<file path="src/rtl/change_dispenser.sv">
// Three-hopper coin payout engine: pays a change amount largest coin first, tracking inventory per hopper.
// Optional macro CHANGE_TMO_EN adds an eject/ack timeout with a sticky o_err flag.
module change_dispenser #(
   parameter int DEN0     = 1,
   parameter int DEN1     = 5,
   parameter int DEN2     = 10,
   parameter int INIT_CNT = 8,
   parameter int GAP_CYC  = 4,
   parameter int TMO_CYC  = 64
) (
   input  logic       clk,
   input  logic       reset,
   input  logic [4:0] i_change,
   input  logic       i_start,
   input  logic       i_refill,
   input  logic [2:0] i_ack,
   output logic [2:0] o_eject,
   output logic       o_busy,
   output logic       o_done,
   output logic [4:0] o_paid,
   output logic [4:0] o_short,
   output logic [2:0] o_empty,
   output logic       o_err
);

   localparam logic [7:0] INIT_V = 8'(INIT_CNT);
   localparam int         GW     = $clog2(GAP_CYC + 1);

   typedef enum logic [2:0] {S_IDLE, S_SELECT, S_EJECT, S_GAP, S_DONE} state_t;

   state_t        state_q;
   logic [4:0]    rem_q, paid_q, short_q;
   logic [7:0]    inv_q [3];
   logic [1:0]    sel_q;
   logic [2:0]    eject_q;
   logic          busy_q, done_q;
   logic [GW-1:0] gap_q;
   logic [1:0]    sel_d;
   logic          sel_ok_d;

   function automatic logic [4:0] den_of(input logic [1:0] k);
      case (k)
         2'd0:    den_of = 5'(DEN0);
         2'd1:    den_of = 5'(DEN1);
         default: den_of = 5'(DEN2);
      endcase
   endfunction

   // Ascending scan, so the last qualifying hopper (largest coin) wins.
   always_comb begin
      sel_ok_d = 1'b0;
      sel_d    = 2'd0;
      for (int k = 0; k < 3; k++) begin
         if (rem_q != 5'd0 && den_of(2'(k)) <= rem_q && inv_q[k] != 8'd0) begin
            sel_ok_d = 1'b1;
            sel_d    = 2'(k);
         end
      end
   end

`ifdef CHANGE_TMO_EN
   localparam int TW = $clog2(TMO_CYC + 1);
   logic [TW-1:0] tmo_q;
   logic          err_q;
   assign o_err = err_q;
`else
   assign o_err = 1'b0;
`endif

   always_ff @(posedge clk or negedge reset) begin
      if (!reset) begin
         state_q <= S_IDLE;
         rem_q   <= '0;
         paid_q  <= '0;
         short_q <= '0;
         sel_q   <= '0;
         eject_q <= '0;
         busy_q  <= 1'b0;
         done_q  <= 1'b0;
         gap_q   <= '0;
         for (int k = 0; k < 3; k++) inv_q[k] <= INIT_V;
`ifdef CHANGE_TMO_EN
         tmo_q   <= '0;
         err_q   <= 1'b0;
`endif
      end else begin
         done_q <= 1'b0;
         case (state_q)
            S_IDLE: begin
               if (i_refill) begin
                  for (int k = 0; k < 3; k++) inv_q[k] <= INIT_V;
               end
               if (i_start) begin
                  rem_q   <= i_change;
                  paid_q  <= '0;
                  busy_q  <= 1'b1;
                  state_q <= S_SELECT;
`ifdef CHANGE_TMO_EN
                  err_q   <= 1'b0;
`endif
               end
            end
            S_SELECT: begin
               if (sel_ok_d) begin
                  sel_q   <= sel_d;
                  eject_q <= 3'b001 << sel_d;
                  state_q <= S_EJECT;
`ifdef CHANGE_TMO_EN
                  tmo_q   <= '0;
`endif
               end else begin
                  done_q  <= 1'b1;
                  short_q <= rem_q;
                  state_q <= S_DONE;
               end
            end
            S_EJECT: begin
               if (i_ack[sel_q]) begin
                  rem_q        <= rem_q - den_of(sel_q);
                  paid_q       <= paid_q + den_of(sel_q);
                  inv_q[sel_q] <= inv_q[sel_q] - 8'd1;
                  eject_q      <= '0;
                  gap_q        <= '0;
                  state_q      <= S_GAP;
               end
`ifdef CHANGE_TMO_EN
               // Unacked coin stays in rem and in the inventory.
               else if (tmo_q == TW'(TMO_CYC - 1)) begin
                  err_q   <= 1'b1;
                  eject_q <= '0;
                  done_q  <= 1'b1;
                  short_q <= rem_q;
                  state_q <= S_DONE;
               end else begin
                  tmo_q <= tmo_q + 1'b1;
               end
`endif
            end
            S_GAP: begin
               if (gap_q == GW'(GAP_CYC - 1)) state_q <= S_SELECT;
               else                           gap_q   <= gap_q + 1'b1;
            end
            S_DONE: begin
               busy_q  <= 1'b0;
               state_q <= S_IDLE;
            end
            default: state_q <= S_IDLE;
         endcase
      end
   end

   generate
      for (genvar gi = 0; gi < 3; gi++) begin : g_empty
         assign o_empty[gi] = (inv_q[gi] == 8'd0);
      end
   endgenerate

   assign o_eject = eject_q;
   assign o_busy  = busy_q;
   assign o_done  = done_q;
   assign o_paid  = paid_q;
   assign o_short = short_q;

endmodule
</file>
<file path="config.mk">
export PLATFORM = asap7
export DESIGN_NAME = change_dispenser
export DESIGN_NICKNAME = d
export VERILOG_FILES = /design/src/rtl/change_dispenser.sv
export SDC_FILE = /design/constraint.sdc
export NUM_CORES = 1
export LEC_CHECK = 0
export BUFFER_PORTS_ARGS = -buffer_cell BUFx3_ASAP7_75t_R
export CORE_ASPECT_RATIO = 2
export CORE_UTILIZATION = 40
export CORNER = TC
export DETAILED_ROUTE_END_ITERATION = 16
export PLACE_DENSITY_LB_ADDON = 0.25
export SLEW_MARGIN = 20
export SYNTH_ARGS = -nofsm -noshare
export SYNTH_HDL_FRONTEND = slang
export SYNTH_SLANG_ARGS = --single-unit
</file>
<file path="constraint.sdc">
# times in ps, capacitances in fF
create_clock -name clk -period 360 [get_ports clk]
set_clock_uncertainty 20 [all_clocks]
set_input_delay 18 -clock clk [delete_from_list [all_inputs] [get_ports clk]]
set_output_delay 18 -clock clk [all_outputs]
set_load 1 [all_outputs]
</file>
# Word level (Yosys, flattened, before mapping)
# Cells that the tools add are included.
[word_totals] inputBits=12 register_bits=52 out_inout_bits=19 wordCells=104
[op_classes] n_lt_le_gt_ge=6 n_eq_ne=12 mux=39 shift=1 n_addsub=4 bitwise=2 n_reduce_logical=28
[op_table] operator="$mux W24" n=2
[op_table] operator="$pmux W24 S2" n=1
[op_table] operator="$mux W5" n=6
[op_table] operator="$bwmux W24" n=1
[op_table] operator="$logic_not A8 Y1" n=3
[op_table] operator="$mux W8" n=3
[op_table] operator="$reduce_bool A8 Y1" n=3
[op_table] operator="$mux W3" n=7
[op_table] operator="$pmux W5 S2" n=2
[op_table] operator="$bmux W8 S2" n=1
[op_table] operator="$demux W8 S2" n=1
[op_table] operator="$reduce_and A3 Y1" n=5
[op_table] operator="$ne A2 B2 Y1 const B" n=6
[op_table] operator="$pmux W3 S2" n=2
[op_table] operator="$pmux W3 S4" n=1
[op_table] operator="$eq A3 B2 Y1 const B" n=3
[op_table] operator="$mux W1" n=8
[op_table] operator="$pmux W4 S2" n=1
[op_table] operator="$reduce_bool A2 Y1" n=4
[op_table] operator="$sub A8 B1 Y8 const B" n=1
[op_table] operator="$logic_and A1 B1 Y1" n=7
[op_table] operator="$reduce_and A2 Y1" n=3
[op_table] operator="$add A5 B5 Y5" n=1
[op_table] operator="$le A1 B5 Y1 const A" n=1
[op_table] operator="19 further kinds" n=19

# Longest topological paths before layout
# Gate-level depths: netlist of the first run.
[depth] ltp_word=8 ltp_mapped=11 depth_no_buf=10

# Least setup slack after synthesis of the first run
# Ideal clock, no wire load.
[synth_timing] kind="flip-flop to flip-flop" startpoint="register sel_q[1]" endpoint="register paid_q[4], in the netlist o_paid[4]" setup_slack_ps=2.5 period_less_slack_ps=357.5 path_buffers=2 setup_ps=8.1 arrival_ps=329.3 t_required_ps=331.9 path_stages_with_launch=12 path_cell_list="DFFASRHQNx1 > BUFx3 > BUFx2 > NAND2x1 > AND2x2 > FAx1 > INVx1 > FAx1 > INVx1 > AND4x1 > XNOR2x2 > AND2x2"
[synth_via] elab_chain_cells=7 elab_cells_between_ends=12 classes_between="1 x add/sub; 2 x eq/ne; 7 x mux; 2 x reduce/logical"
[synth_rtl] item="from (decl)" line_no="34" rtl="logic [1:0] sel_q;"
[synth_rtl] item="from (signal assigned)" line_no="105" rtl="sel_q <= sel_d;"
[synth_rtl] item="$eq A2 B1 Y1 or $logic_not A2 Y1 (tied branches)" line_no="42" rtl="case (k)"
[synth_rtl] item="$pmux W4 S2" line_no="42"
[synth_rtl] item="$mux W5" line_no="118" rtl="if (i_ack[sel_q]) begin"
[synth_rtl] item="$mux W5" line_no="88" rtl="case (state_q)"
[synth_rtl] item="$add A5 B5 Y5" line_no="120" rtl="paid_q <= paid_q + den_of(sel_q);"
[synth_rtl] item="$mux W5" line_no="118"
[synth_rtl] item="$pmux W5 S2" line_no="88"
[synth_rtl] item="to (signal assigned)" line_no="120"
[synth_rtl] item="to (decl)" line_no="32" rtl="logic [4:0] rem_q, paid_q, short_q;"
# Parallel ways exist; a longest one is shown, timed or not. The select of a mux whose other input is x is not followed.
# A chain may end at the register's enable or synchronous reset.

# Worst setup path in the final report of the first run
[layout_timing] startpoint="register sel_q[0]" endpoint="register inv_q[7] in the netlist's numbering"
[layout_via] elab_chain_cells=8 elab_cells_between_ends=17 classes_between="1 x add/sub; 2 x order compare; 1 x eq/ne; 10 x mux; 1 x bitwise; 2 x reduce/logical"
[layout_rtl] item="$not A2 Y3 (implied by the code)" line_no="121" rtl="inv_q[sel_q] <= inv_q[sel_q] - 8'd1;"
[layout_rtl] item="$bmux W8 S2 (tied with other cells)" line_no="121"
[layout_rtl] item="$mux W8 (implied by the code) or $logic_and A1 B1 Y1 (tied branches)" line_no="121"
[layout_rtl] item="$mux W8 (implied by the code)" line_no="121"
[layout_rtl] item="$sub A8 B1 Y8 or $demux W8 S2 (tied branches)" line_no="121"
[layout_rtl] item="$bwmux W24" line_no="121"
[layout_rtl] item="$mux W24" line_no="118"
[layout_rtl] item="$pmux W24 S2" line_no="88"
[layout_rtl] item="to (signal, indexed assignment)" line_no="121"
[layout_rtl] item="to (decl)" line_no="33" rtl="logic [7:0] inv_q [3];"
# Parallel ways exist; a longest one is shown, timed or not. The select of a mux whose other input is x is not followed.

==> flow_metrics.py, run 1 <==
metrics = {
    "floorplanning": {
        "core_area_um2": 111,
        "initial_core_util": 0.410,
        "die_height_um": 17.1,
        "rows": 55,
        "pin_count": 31,
        "die_w_um": 9.53,
        "die-area_um2": 163,
    },
    "layout": {
        "antennaDiodeCount": 0,
        "fin_util": 0.513,
        "nNetsFinal": 452,
        "area_growth_pct": 25.3,
        "drive_above_1_share": 0.317,
    },
    "pwr": {
        "pwr-share-seq": 0.276,
        "power.leakage_nw": 40.5,
        "p_comb_frac": 0.637,
        "powerDensity_mw_per_mm2": 19300,
        "ir_drop_mv": 5.19,
        "total_power_mw": 1.10,
        "power_frac_clock": 0.087,
        "netSwitchingFraction": 0.440,
        "p_switching_mw": 0.482,
        "p_int_mw": 0.613,
    },
    "route": {
        "routed_wl_mm": 1.06,
        "drc": 0,
        "wl_per_cell_um": 1.93,
        "via_per_inst": 6.13,
        "ant_nets": 0,
        "first_iter_violations": 60,
        "vias": 3349,
        "drt_pass1_iterations": 2,
    },
    "clocking": {
        "cts_tree": "done",
        "clk_pin_slew_ps": 27,
        "numCtsBuffers": 5,
        "ctsRootBufferMaster": "BUFx4",
        "clockBufferDepth": 2,
        "insertion_delay_ps": 59,
        "cts_sinks": 52,
        "h-tree-depth": 2,
    },
    "place": {
        "gp_congestion": 0.552,
        "io_buffers": 29,
        "hpwl_um": 855,
    },
    "synth": {
        "ys.flop_type": "DFFASRHQNx1",
        "synth_common_cells": "54 x INVx1, 52 x DFFASRHQNx1, 29 x NAND2x1",
        "synth_area_leaders": "DFFASRHQNx1 43%, NAND2x1 5.6%, OAI22x1 5.5%",
        "ys_seq_area_frac": 0.435,
        "synth.top_cell.area_share": 0.435,
        "async_flop_share": 1.00,
        "synth_seq_cells": 52,
        "yosysWarnings": 1,
        "avgSynthCellArea_um2": 0.141,
        "ys_types": 35,
        "synth_most_common_cell": "INVx1",
        "syn-cell-area_um2": 45.3,
        "synthCells": 322,
        "yosys.area.top_type": "DFFASRHQNx1",
    },
    "outcome": {
        "status": "complete, no violations",
    },
    "critical_path": {
        "worstPathMaxFanout": 21,
        "critPathKind": "reg -> reg",
        "crit_buf_inv": 2,
        "crit_family": "simple AND/OR/NAND/NOR gates",
        "startpoint_type": "flop",
        "end_kind": "flop",
        "slowest_stage": "DFFASRHQNx1",
        "crit_required_ps": 394,
        "crit_chain": "BUFx6f -> NAND2x2 -> OA211x2 -> OR4x1 -> OR4x1 -> BUFx3 -> OR3x1 -> AO32x1",
        "cp.arrival_ps": 388,
        "cpMostUsedCell": "OR4x1",
        "slowest_delay_ps": 66,
    },
    "sta": {
        "setup_violations": 0,
        "tns_ps": 0,
        "final_hold_viol_count": 0,
        "layout_min_cycle_time_ps": 354,
        "slew_headroom": 0.713,
        "rsz0062_at_grt": "yes",
        "fin_crit_sh": 0.982,
        "timing.fmax_mhz": 2830,
        "worst_slew_pin_slew_ps": 91.8,
        "drv_slew": 0,
    },
    "grt": {
        "grt_pass1_wl_mm": 1.65,
        "gr-total-overflow": 0,
        "grt_max_degree": 50,
        "track_usage": 0.0840,
        "grt_pass1_vias": 3241,
    },
    "job": {
        "max-cap-violations": 0,
    },
    "hold_path": {
        "min_path_type": "in -> reg",
    },
}
-- logic make-up (layout without fill, tap and decap cells) --
logic type / after synthesis / in the layout / share of synthesized area
other cells: 2 / 53 / 0.00193
compound gates: 87 / 87 / 0.229
flops: 52 / 52 / 0.435
simple gates: 95 / 95 / 0.193
xor+xnor: 10 / 10 / 0.0357
fa+ha+maj: 4 / 4 / 0.0180
buf+inv: 72 / 135 / 0.0884
-- layout make-up --
class,instances,area [µm²]
fill,625,53.8
multi-input combinational,196,21.6
sequential,52,19.7
timing repair buffer,73,6.69
tap,110,3.21
inverter,55,2.43
tie,53,2.32
clock buffer,7,0.860
-- state kept, by name, summed over array words and instances, names as in the netlist --
signal and count:
sel_q 2, rem_q 5, o_eject 3, inv_q 24
gap_q 3, o_short 5, o_done 1, o_busy 1
state_q 3, o_paid 5
-- stage by stage --
step | hold WS (ps) | instances | setup WS (ps) | area (µm²)
5_1_grt | 6.51 | 546 | -0.220 | 56.8
3_5_place_dp | 29.6 | 517 | -2.03 | 53.8
3_3_place_gp | 28.4 | 517 | 1.58 | 53.8
2_1_floorplan | -28.7 | 373 | 2.54 | 47.6
4_1_cts | 3.09 | 542 | 1.63 | 56.0
6_report | 4.57 | 546 | 6.43 | 56.8
-- power by group through the flow --
stage                     clock network, mW  logic (mW)  registers [mW]
final                                0.0957       0.698           0.302
after CTS                            0.0966       0.687           0.302
after global placement                    0       0.669           0.310
after detailed placement                  0       0.672           0.312
after floorplan                           0       0.544           0.299
after global routing                  0.102       0.729           0.307
-- per-layer routing --
metal	track usage	up-vias	share of wire	wire length, µm
M7	0	-	0	0
M6	0	0	0	0
M3	0.212	142	0.62	651
M5	0.0361	0	0.050	53
M4	0.0134	33	0.045	48
M1	-	1257	-	-
M2	0.138	1917	0.29	302
-- worst reg2reg max path, stage by stage (launching register included) --
cell	delay [ps]
DFFASRHQNx1	66
BUFx6f	32
NAND2x2	11
OA211x2	37
OR4x1	42
OR4x1	53
BUFx3	31
OR3x1	29
AO32x1	29
-- cells in the final DEF, fill, tap and decap left out, types with 10 or more instances in the layout --
cell type,instances
AND2x2,12
AND3x1,14
AND4x1,10
AO21x1,14
BUFx2,17
BUFx3,51
DFFASRHQNx1,52
INVx1,53
NAND2x1,28
OA211x2,11
OA21x2,14
OAI22x1,17
TIEHIx1,52
-- final timing paths --
kind / from / endpoint / slack [ps] / cells after the start
setup reg to reg: sel_q[0]$_DFFE_PN0P_ / inv_q[7]$_DFFE_PN0P_ / 6 / 8
max in group asynchronous: reset / sel_q[0]$_DFFE_PN0P_ / 208 / 8
hold reg to reg: o_eject[0]$_DFFE_PN0P_ / o_eject[0]$_DFFE_PN0P_ / 36 / 1
hold / removal: i_start / o_busy$_DFFE_PN0P_ / 5 / 6
min in group asynchronous: reset / inv_q[3]$_DFFE_PN1P_ / 10 / 6
setup / recovery: sel_q[0]$_DFFE_PN0P_ / inv_q[7]$_DFFE_PN0P_ / 6 / 8
-- what timing repair did --
| item | CTS | global route |
|---|---|---|
| hold endpoints to repair | 61 | 0 |
| cloned | 0 | 0 |
| hold buffers | 17 | 0 |
| endpoints found under the setup margin | 2 | 1 |
| resized for setup | 1 | 1 |
| pin swaps | 0 | 2 |
| setup buffers | 1 | 2 |
(Power assumes the default switching activity.)
==> run 2, diff against run 1 <==
Settings changed: ABC_AREA set to 1, ABC_CLOCK_PERIOD_IN_PS set to 360.
==> run 2 against run 1 <==
  * Critical path depth is 2 higher
  * Critical endpoint is now inv_q[22]$_DFFE_PN0P_
  * Largest power group unchanged
  * Synthesized area is 9.7% higher
  * Non-clock buffer count fell by 13
  * Critical path type unchanged
  * Maximum frequency grew 2.4%
  * Routed wire length down 13%
  * Via count is 3.7% lower
  * Sequential power up 3%
  * Setup slack improved by 8.1 ps
  * Hold slack improved by 2.5 ps
  * Combinational power increased by 15%
==> flow_metrics.py, run 2 <==
metrics = {
    "layout": {
        "area_growth_pct": 19.8,
        "largest_register_ff_count": 24,
        "antennaDiodeCount": 0,
        "layout_commonest_cell": "INVx1",
        "final_cell_area_um2": 59.6,
        "final_cell_mix": "59 x INVx1, 52 x DFFASRHQNx1, 52 x TIEHIx1, 35 x BUFx3, 34 x NOR2x1",
        "drive_above_1_share": 0.275,
        "fin_util": 0.486,
        "largest-register": "inv_q",
        "nNetsFinal": 476,
        "fill_cells": 656,
    },
    "route": {
        "wl_m3_um": 472,
        "drc": 0,
        "wl_m2_um": 370,
        "vias": 3226,
        "routed_wl_um": 923,
        "drt_pass1_iterations": 3,
        "route.m4.wl_um": 63,
        "first_iter_violations": 63,
        "via_per_inst": 5.59,
        "ant_nets": 0,
        "wl_per_cell_um": 1.60,
    },
    "sta": {
        "drv_slew": 0,
        "setup_violations": 0,
        "fin_crit_sh": 0.960,
        "tns_ps": 0,
        "timing.fmax_mhz": 2890,
        "layout_min_cycle_time_ps": 345,
        "slew_headroom": 0.255,
        "whs_ps": 7.06,
        "worst_slew_pin_slew_ps": 239,
        "final_hold_viol_count": 0,
        "rsz0062_at_grt": "no",
    },
    "clocking": {
        "numCtsBuffers": 5,
        "insertion_delay_ps": 59,
        "ctsRootBufferMaster": "BUFx4",
        "h-tree-depth": 2,
        "clk_pin_slew_ps": 28,
        "clockBufferDepth": 2,
        "ctsResizeCount": 0,
        "cts_sinks": 52,
        "cts_tree": "done",
    },
    "synth": {
        "syn-cell-area_um2": 49.7,
        "avgSynthCellArea_um2": 0.141,
        "synthCells": 353,
        "ys_types": 40,
        "synth_most_common_cell": "INVx1",
        "yosysWarnings": 1,
        "synth.top_cell.area_share": 0.396,
        "synth_seq_cells": 52,
        "yosys.area.top_type": "DFFASRHQNx1",
        "ys.flop_type": "DFFASRHQNx1",
        "synth_common_cells": "59 x INVx1, 52 x DFFASRHQNx1, 34 x NOR2x1",
        "async_flop_share": 1.00,
        "synth_area_leaders": "DFFASRHQNx1 40%, OAI21x1 6.3%, NOR2x1 6.0%",
        "ys_seq_area_frac": 0.396,
    },
    "critical_path": {
        "crit_required_ps": 383,
        "cpMostUsedCell": "BUFx6f",
        "critPathKind": "reg -> reg",
        "slowest_stage": "DFFASRHQNx1",
        "r2r_slack_ps": 15,
        "startpoint_type": "flop",
        "slowest_delay_ps": 75,
        "end_kind": "flop",
        "cp.arrival_ps": 369,
        "crit_chain": "BUFx6f -> BUFx6f -> NAND3x1 -> NAND3x2 -> NAND2x2 -> NOR3x2 -> AOI21x1 -> OAI21x1 -> NAND2x1 -> BUFx2",
        "worstPathMaxFanout": 12,
    },
    "pwr": {
        "powerDensity_mw_per_mm2": 20400,
        "p_comb_frac": 0.662,
        "p_int_mw": 0.616,
        "power_frac_clock": 0.081,
        "ir_drop_mv": 3.74,
        "pwr-share-seq": 0.257,
        "netSwitchingFraction": 0.493,
        "power.leakage_nw": 40.6,
        "p_switching_mw": 0.599,
    },
    "floorplanning": {
        "pin_count": 31,
        "die_w_um": 9.89,
        "core_area_um2": 123,
        "initial_core_util": 0.406,
        "die_height_um": 17.8,
        "die-area_um2": 176,
        "rows": 58,
    },
    "grt": {
        "track_usage": 0.0662,
        "grt_pass1_vias": 3027,
        "gr-total-overflow": 0,
        "grt_max_degree": 50,
        "grt_pass1_wl_mm": 1.50,
    },
    "place": {
        "hpwl_um": 709,
        "io_buffers": 29,
        "place_area_um2": 57.0,
        "gp_congestion": 0.553,
    },
    "hold_path": {
        "min_path_type": "in -> reg",
    },
    "outcome": {
        "status": "complete, no violations",
    },
    "job": {
        "max-cap-violations": 0,
    },
}
[run 2: cell types whose count changed after synthesis, moves of 6 or more]
cell and change:
AOI21x1 +11, OR2x2 -6, BUFx2 -11, OA21x2 -9, AND3x1 -8, AO21x2 +7
OA211x2 -10, AO22x1 -6, NOR2x1 +28, OAI21x1 +18, AO32x1 -7, NAND2x2 +6
NOR2x2 +7
[run 2: worst max-delay path: cells and delay by family, from the launching register on]
family | cells | cell delay (ps)
AND/OR/NAND/NOR | 5 | 108
AO/OA/AOI/OAI | 2 | 41
flip-flops | 1 | 75
buffers and inverters | 3 | 78
[run 2: power groups by stage]
stage	combinational (mW)	clock, mW	sequential, mW
2_1_floorplan	0.723	0	0.307
3_3_place_gp	0.795	0	0.320
3_5_place_dp	0.796	0	0.320
4_1_cts	0.805	0.101	0.315
5_1_grt	0.842	0.105	0.317
6_report	0.805	0.0984	0.312
[run 2: worst paths after layout]
check                                      startpoint               endpoint  cells after the start
worst max-delay path             sel_q[1]$_DFFE_PN0P_  inv_q[22]$_DFFE_PN0P_                     10
worst min-delay path                         i_ack[2]  o_paid[2]$_DFFE_PN0P_                      6
worst max register to register   sel_q[1]$_DFFE_PN0P_  inv_q[22]$_DFFE_PN0P_                     10
worst min register to register  o_paid[2]$_DFFE_PN0P_  o_paid[2]$_DFFE_PN0P_                      1
max in group asynchronous                       reset   inv_q[5]$_DFFE_PN0P_                      6
min in group asynchronous                       reset  inv_q[19]$_DFFE_PN1P_                      6
[run 2: cell type report]
class,count,area [µm²],share of cell area
Multi-Input combinational cell,223,25.1,0.420
Sequential cell,52,19.7,0.331
Clock inverter,1,0.0729,0.00122
Clock buffer,7,0.860,0.0144
Timing Repair Buffer,60,5.10,0.0856
Tap cell,116,3.38,0.0567
Inverter,65,3.11,0.0521
Tie cell,53,2.32,0.0389
[run 2: per-stage QoR]
step	instances	total power, mW	setup slack [ps]
after global routing	577	1.26	7.53
after detailed placement	546	1.12	22.3
final	577	1.22	14.6
after floorplan	404	1.03	4.81
after CTS	576	1.22	10.9
after global placement	546	1.11	24.5
[run 2: logic make-up (layout without fill, tap and decap cells)]
| logic type | Yosys count | in the layout | synth area share |
|---|---|---|---|
| xor gates and xnor gates | 7 | 7 | 0.0226 |
| adders and majority gates | 4 | 4 | 0.0164 |
| AOI/OAI and AO/OA | 91 | 91 | 0.211 |
| buffers and inverters | 76 | 133 | 0.0982 |
| and+or+nand+nor | 121 | 121 | 0.254 |
| other | 2 | 53 | 0.00176 |
| DFF | 52 | 52 | 0.396 |
[run 2: timing repair]
| action | in CTS | in global routing |
|---|---|---|
| setup buffers | 0 | 1 |
| hold buffers | 22 | 0 |
| endpoints found under the setup margin | 0 | 1 |
| endpoints found under the hold margin | 66 | 0 |
[run 2: layer usage]
layer	part of all wire	global-route usage	vias up
M1	-	-	1279
M2	0.40	0.156	1800
M3	0.51	0.136	131
M4	0.068	0.0146	16
M5	0.018	0.0157	0
M6	0	0	0
M7	0	0	-
==> run 3, diff against run 2 <==
Settings changed: CORE_UTILIZATION 40 to 45.
==> run 3 against run 2 <==
  * Utilization is 6.1 points higher
  * Critical path depth stayed put
  * Largest cell class unchanged
  * Sequential share of layout area rose by 0.35 points
  * Count of clock-buffer cells in the layout is the same
  * Total power decreased by 3.4%
  * Die area fell by 9.4%
  * Critical endpoint is now rem_q[4]$_DFFE_PN0P_
==> flow_metrics.py, run 3 (synthesis results as in run 2) <==
metrics = {
    "outcome": {
        "status": "complete, no violations",
    },
    "clocking": {
        "cts_setup_buffers": 0,
        "insertion_delay_ps": 60,
        "cts_hold_buf": 22,
        "clockBufferDepth": 2,
        "cts_sinks": 52,
        "ctsRootBufferMaster": "BUFx4",
        "cts_tree": "done",
        "h-tree-depth": 2,
        "clk_pin_slew_ps": 31,
        "numCtsBuffers": 5,
        "ctsResizeCount": 0,
    },
    "layout": {
        "antennaDiodeCount": 0,
        "largest-register": "inv_q",
        "nNetsFinal": 473,
        "layout_commonest_cell": "INVx1",
        "final_cell_mix": "59 x INVx1, 52 x DFFASRHQNx1, 52 x TIEHIx1, 34 x NOR2x1, 33 x BUFx3",
        "area_growth_pct": 18.6,
        "stdcell_count": 566,
        "drive_above_1_share": 0.271,
        "largest_register_ff_count": 24,
    },
    "floorplanning": {
        "initial_core_util": 0.461,
        "pin_count": 31,
        "rows": 54,
        "die_height_um": 16.9,
        "die_w_um": 9.43,
        "core_area_um2": 108,
        "die-area_um2": 159,
    },
    "sta": {
        "final_hold_viol_count": 0,
        "setup_violations": 0,
        "fin_crit_sh": 0.969,
        "worst_slew_pin_slew_ps": 217,
        "whs_ps": 6.31,
        "timing.fmax_mhz": 2870,
        "tns_ps": 0,
        "rsz0062_at_grt": "no",
        "drv_slew": 0,
        "slew_headroom": 0.322,
        "layout_min_cycle_time_ps": 349,
    },
    "pwr": {
        "netSwitchingFraction": 0.501,
        "p_int_mw": 0.586,
        "ir_drop_mv": 4.57,
        "p_switching_mw": 0.588,
        "powerDensity_mw_per_mm2": 19900,
        "power.leakage_nw": 40.0,
        "pwr-share-seq": 0.264,
        "power_frac_clock": 0.081,
        "p_comb_frac": 0.656,
    },
    "route": {
        "drc": 0,
        "first_iter_violations": 37,
        "routed_wl_mm": 1.01,
        "route.m4.wl_um": 37,
        "wl_m2_um": 309,
        "drt_pass1_iterations": 3,
        "wl_m3_um": 635,
        "ant_nets": 0,
        "vias": 3365,
        "wl_per_cell_um": 1.78,
        "via_per_inst": 5.95,
    },
    "grt": {
        "grt_pass1_vias": 3270,
        "grt_pass1_wl_mm": 1.63,
        "gr-total-overflow": 0,
        "grt_max_degree": 50,
        "track_usage": 0.0822,
    },
    "place": {
        "gp_congestion": 0.544,
        "io_buffers": 29,
        "placedCellCount": 536,
        "hpwl_um": 798,
    },
    "critical_path": {
        "crit_chain": "INVx8 -> NOR2x2 -> INVx1 -> FAx1 -> INVx1 -> FAx1 -> XOR2x2 -> NOR2x1 -> AO21x1 -> AO21x2",
        "slowest_delay_ps": 95,
        "startpoint_type": "flop",
        "worstPathMaxFanout": 11,
        "slowest_stage": "DFFASRHQNx1",
        "critPathKind": "reg -> reg",
        "cp.arrival_ps": 373,
        "crit_required_ps": 384,
        "end_kind": "flop",
    },
    "hold_path": {
        "min_path_type": "in -> reg",
    },
    "job": {
        "max-cap-violations": 0,
    },
}
run 3: changes by cell type in the layout (fill, tap and decap cells not counted):
cell	previous run	this run
BUFx10	0	1
BUFx2	22	23
BUFx3	35	33
BUFx6f	3	2
BUFx8	2	0
run 3: layout make-up:
class	count	area, µm²
Clock buffer	7	0.787
Clock inverter	1	0.0729
Fill cell	619	48.9
Inverter	65	3.11
Multi-Input combinational cell	223	25.1
Sequential cell	52	19.7
Tap cell	108	3.15
Tie cell	53	2.32
Timing Repair Buffer	57	4.78
run 3: critical path, delay by kind of cell (launching register included):
| kind | cells | cell delay, ps |
|---|---|---|
| simple gates | 2 | 35 |
| compound gates | 2 | 38 |
| buf+inv | 3 | 60 |
| fa+ha+maj | 2 | 50 |
| flops | 1 | 95 |
| xor+xnor | 1 | 33 |
run 3: per-stage QoR:
stage	utilization	instance area (µm²)	setup WS (ps)	total power [mW]
after global placement	0.524	56.5	18.3	1.07
after global routing	0.547	59.0	0.0368	1.22
final	0.547	59.0	11.0	1.17
after detailed placement	0.524	56.5	15.2	1.08
after floorplan	-	52.0	4.81	1.03
after CTS	0.547	59.0	11.9	1.18
run 3: power groups by stage:
stage	clock network (mW)	logic (mW)	registers (mW)
2_1_floorplan	0	0.723	0.307
3_5_place_dp	0	0.763	0.315
5_1_grt	0.102	0.805	0.314
4_1_cts	0.0972	0.771	0.309
6_report	0.0948	0.770	0.310
3_3_place_gp	0	0.760	0.314
run 3: per-layer routing:
metal,vias up,GRT usage,share of wire
M6,0,0,0
M2,1965,0.139,0.31
M1,1272,-,-
M7,-,0,0
M4,24,0.0135,0.037
M5,0,0.0228,0.027
M3,104,0.213,0.63
run 3: worst paths after layout:
kind                       slack [ps]  cells after the start                     end              startpoint
hold / removal                      6                      5      o_busy$_DFFE_PN0P_                 i_start
hold reg to reg                    36                      1  o_eject[0]$_DFFE_PN0P_  o_eject[0]$_DFFE_PN0P_
min in group asynchronous           9                      6   inv_q[19]$_DFFE_PN1P_                   reset
setup reg to reg                   11                     10    rem_q[4]$_DFFE_PN0P_    sel_q[1]$_DFFE_PN0P_
max in group asynchronous         217                      6    inv_q[7]$_DFFE_PN0P_                   reset
setup / recovery                   11                     10    rem_q[4]$_DFFE_PN0P_    sel_q[1]$_DFFE_PN0P_
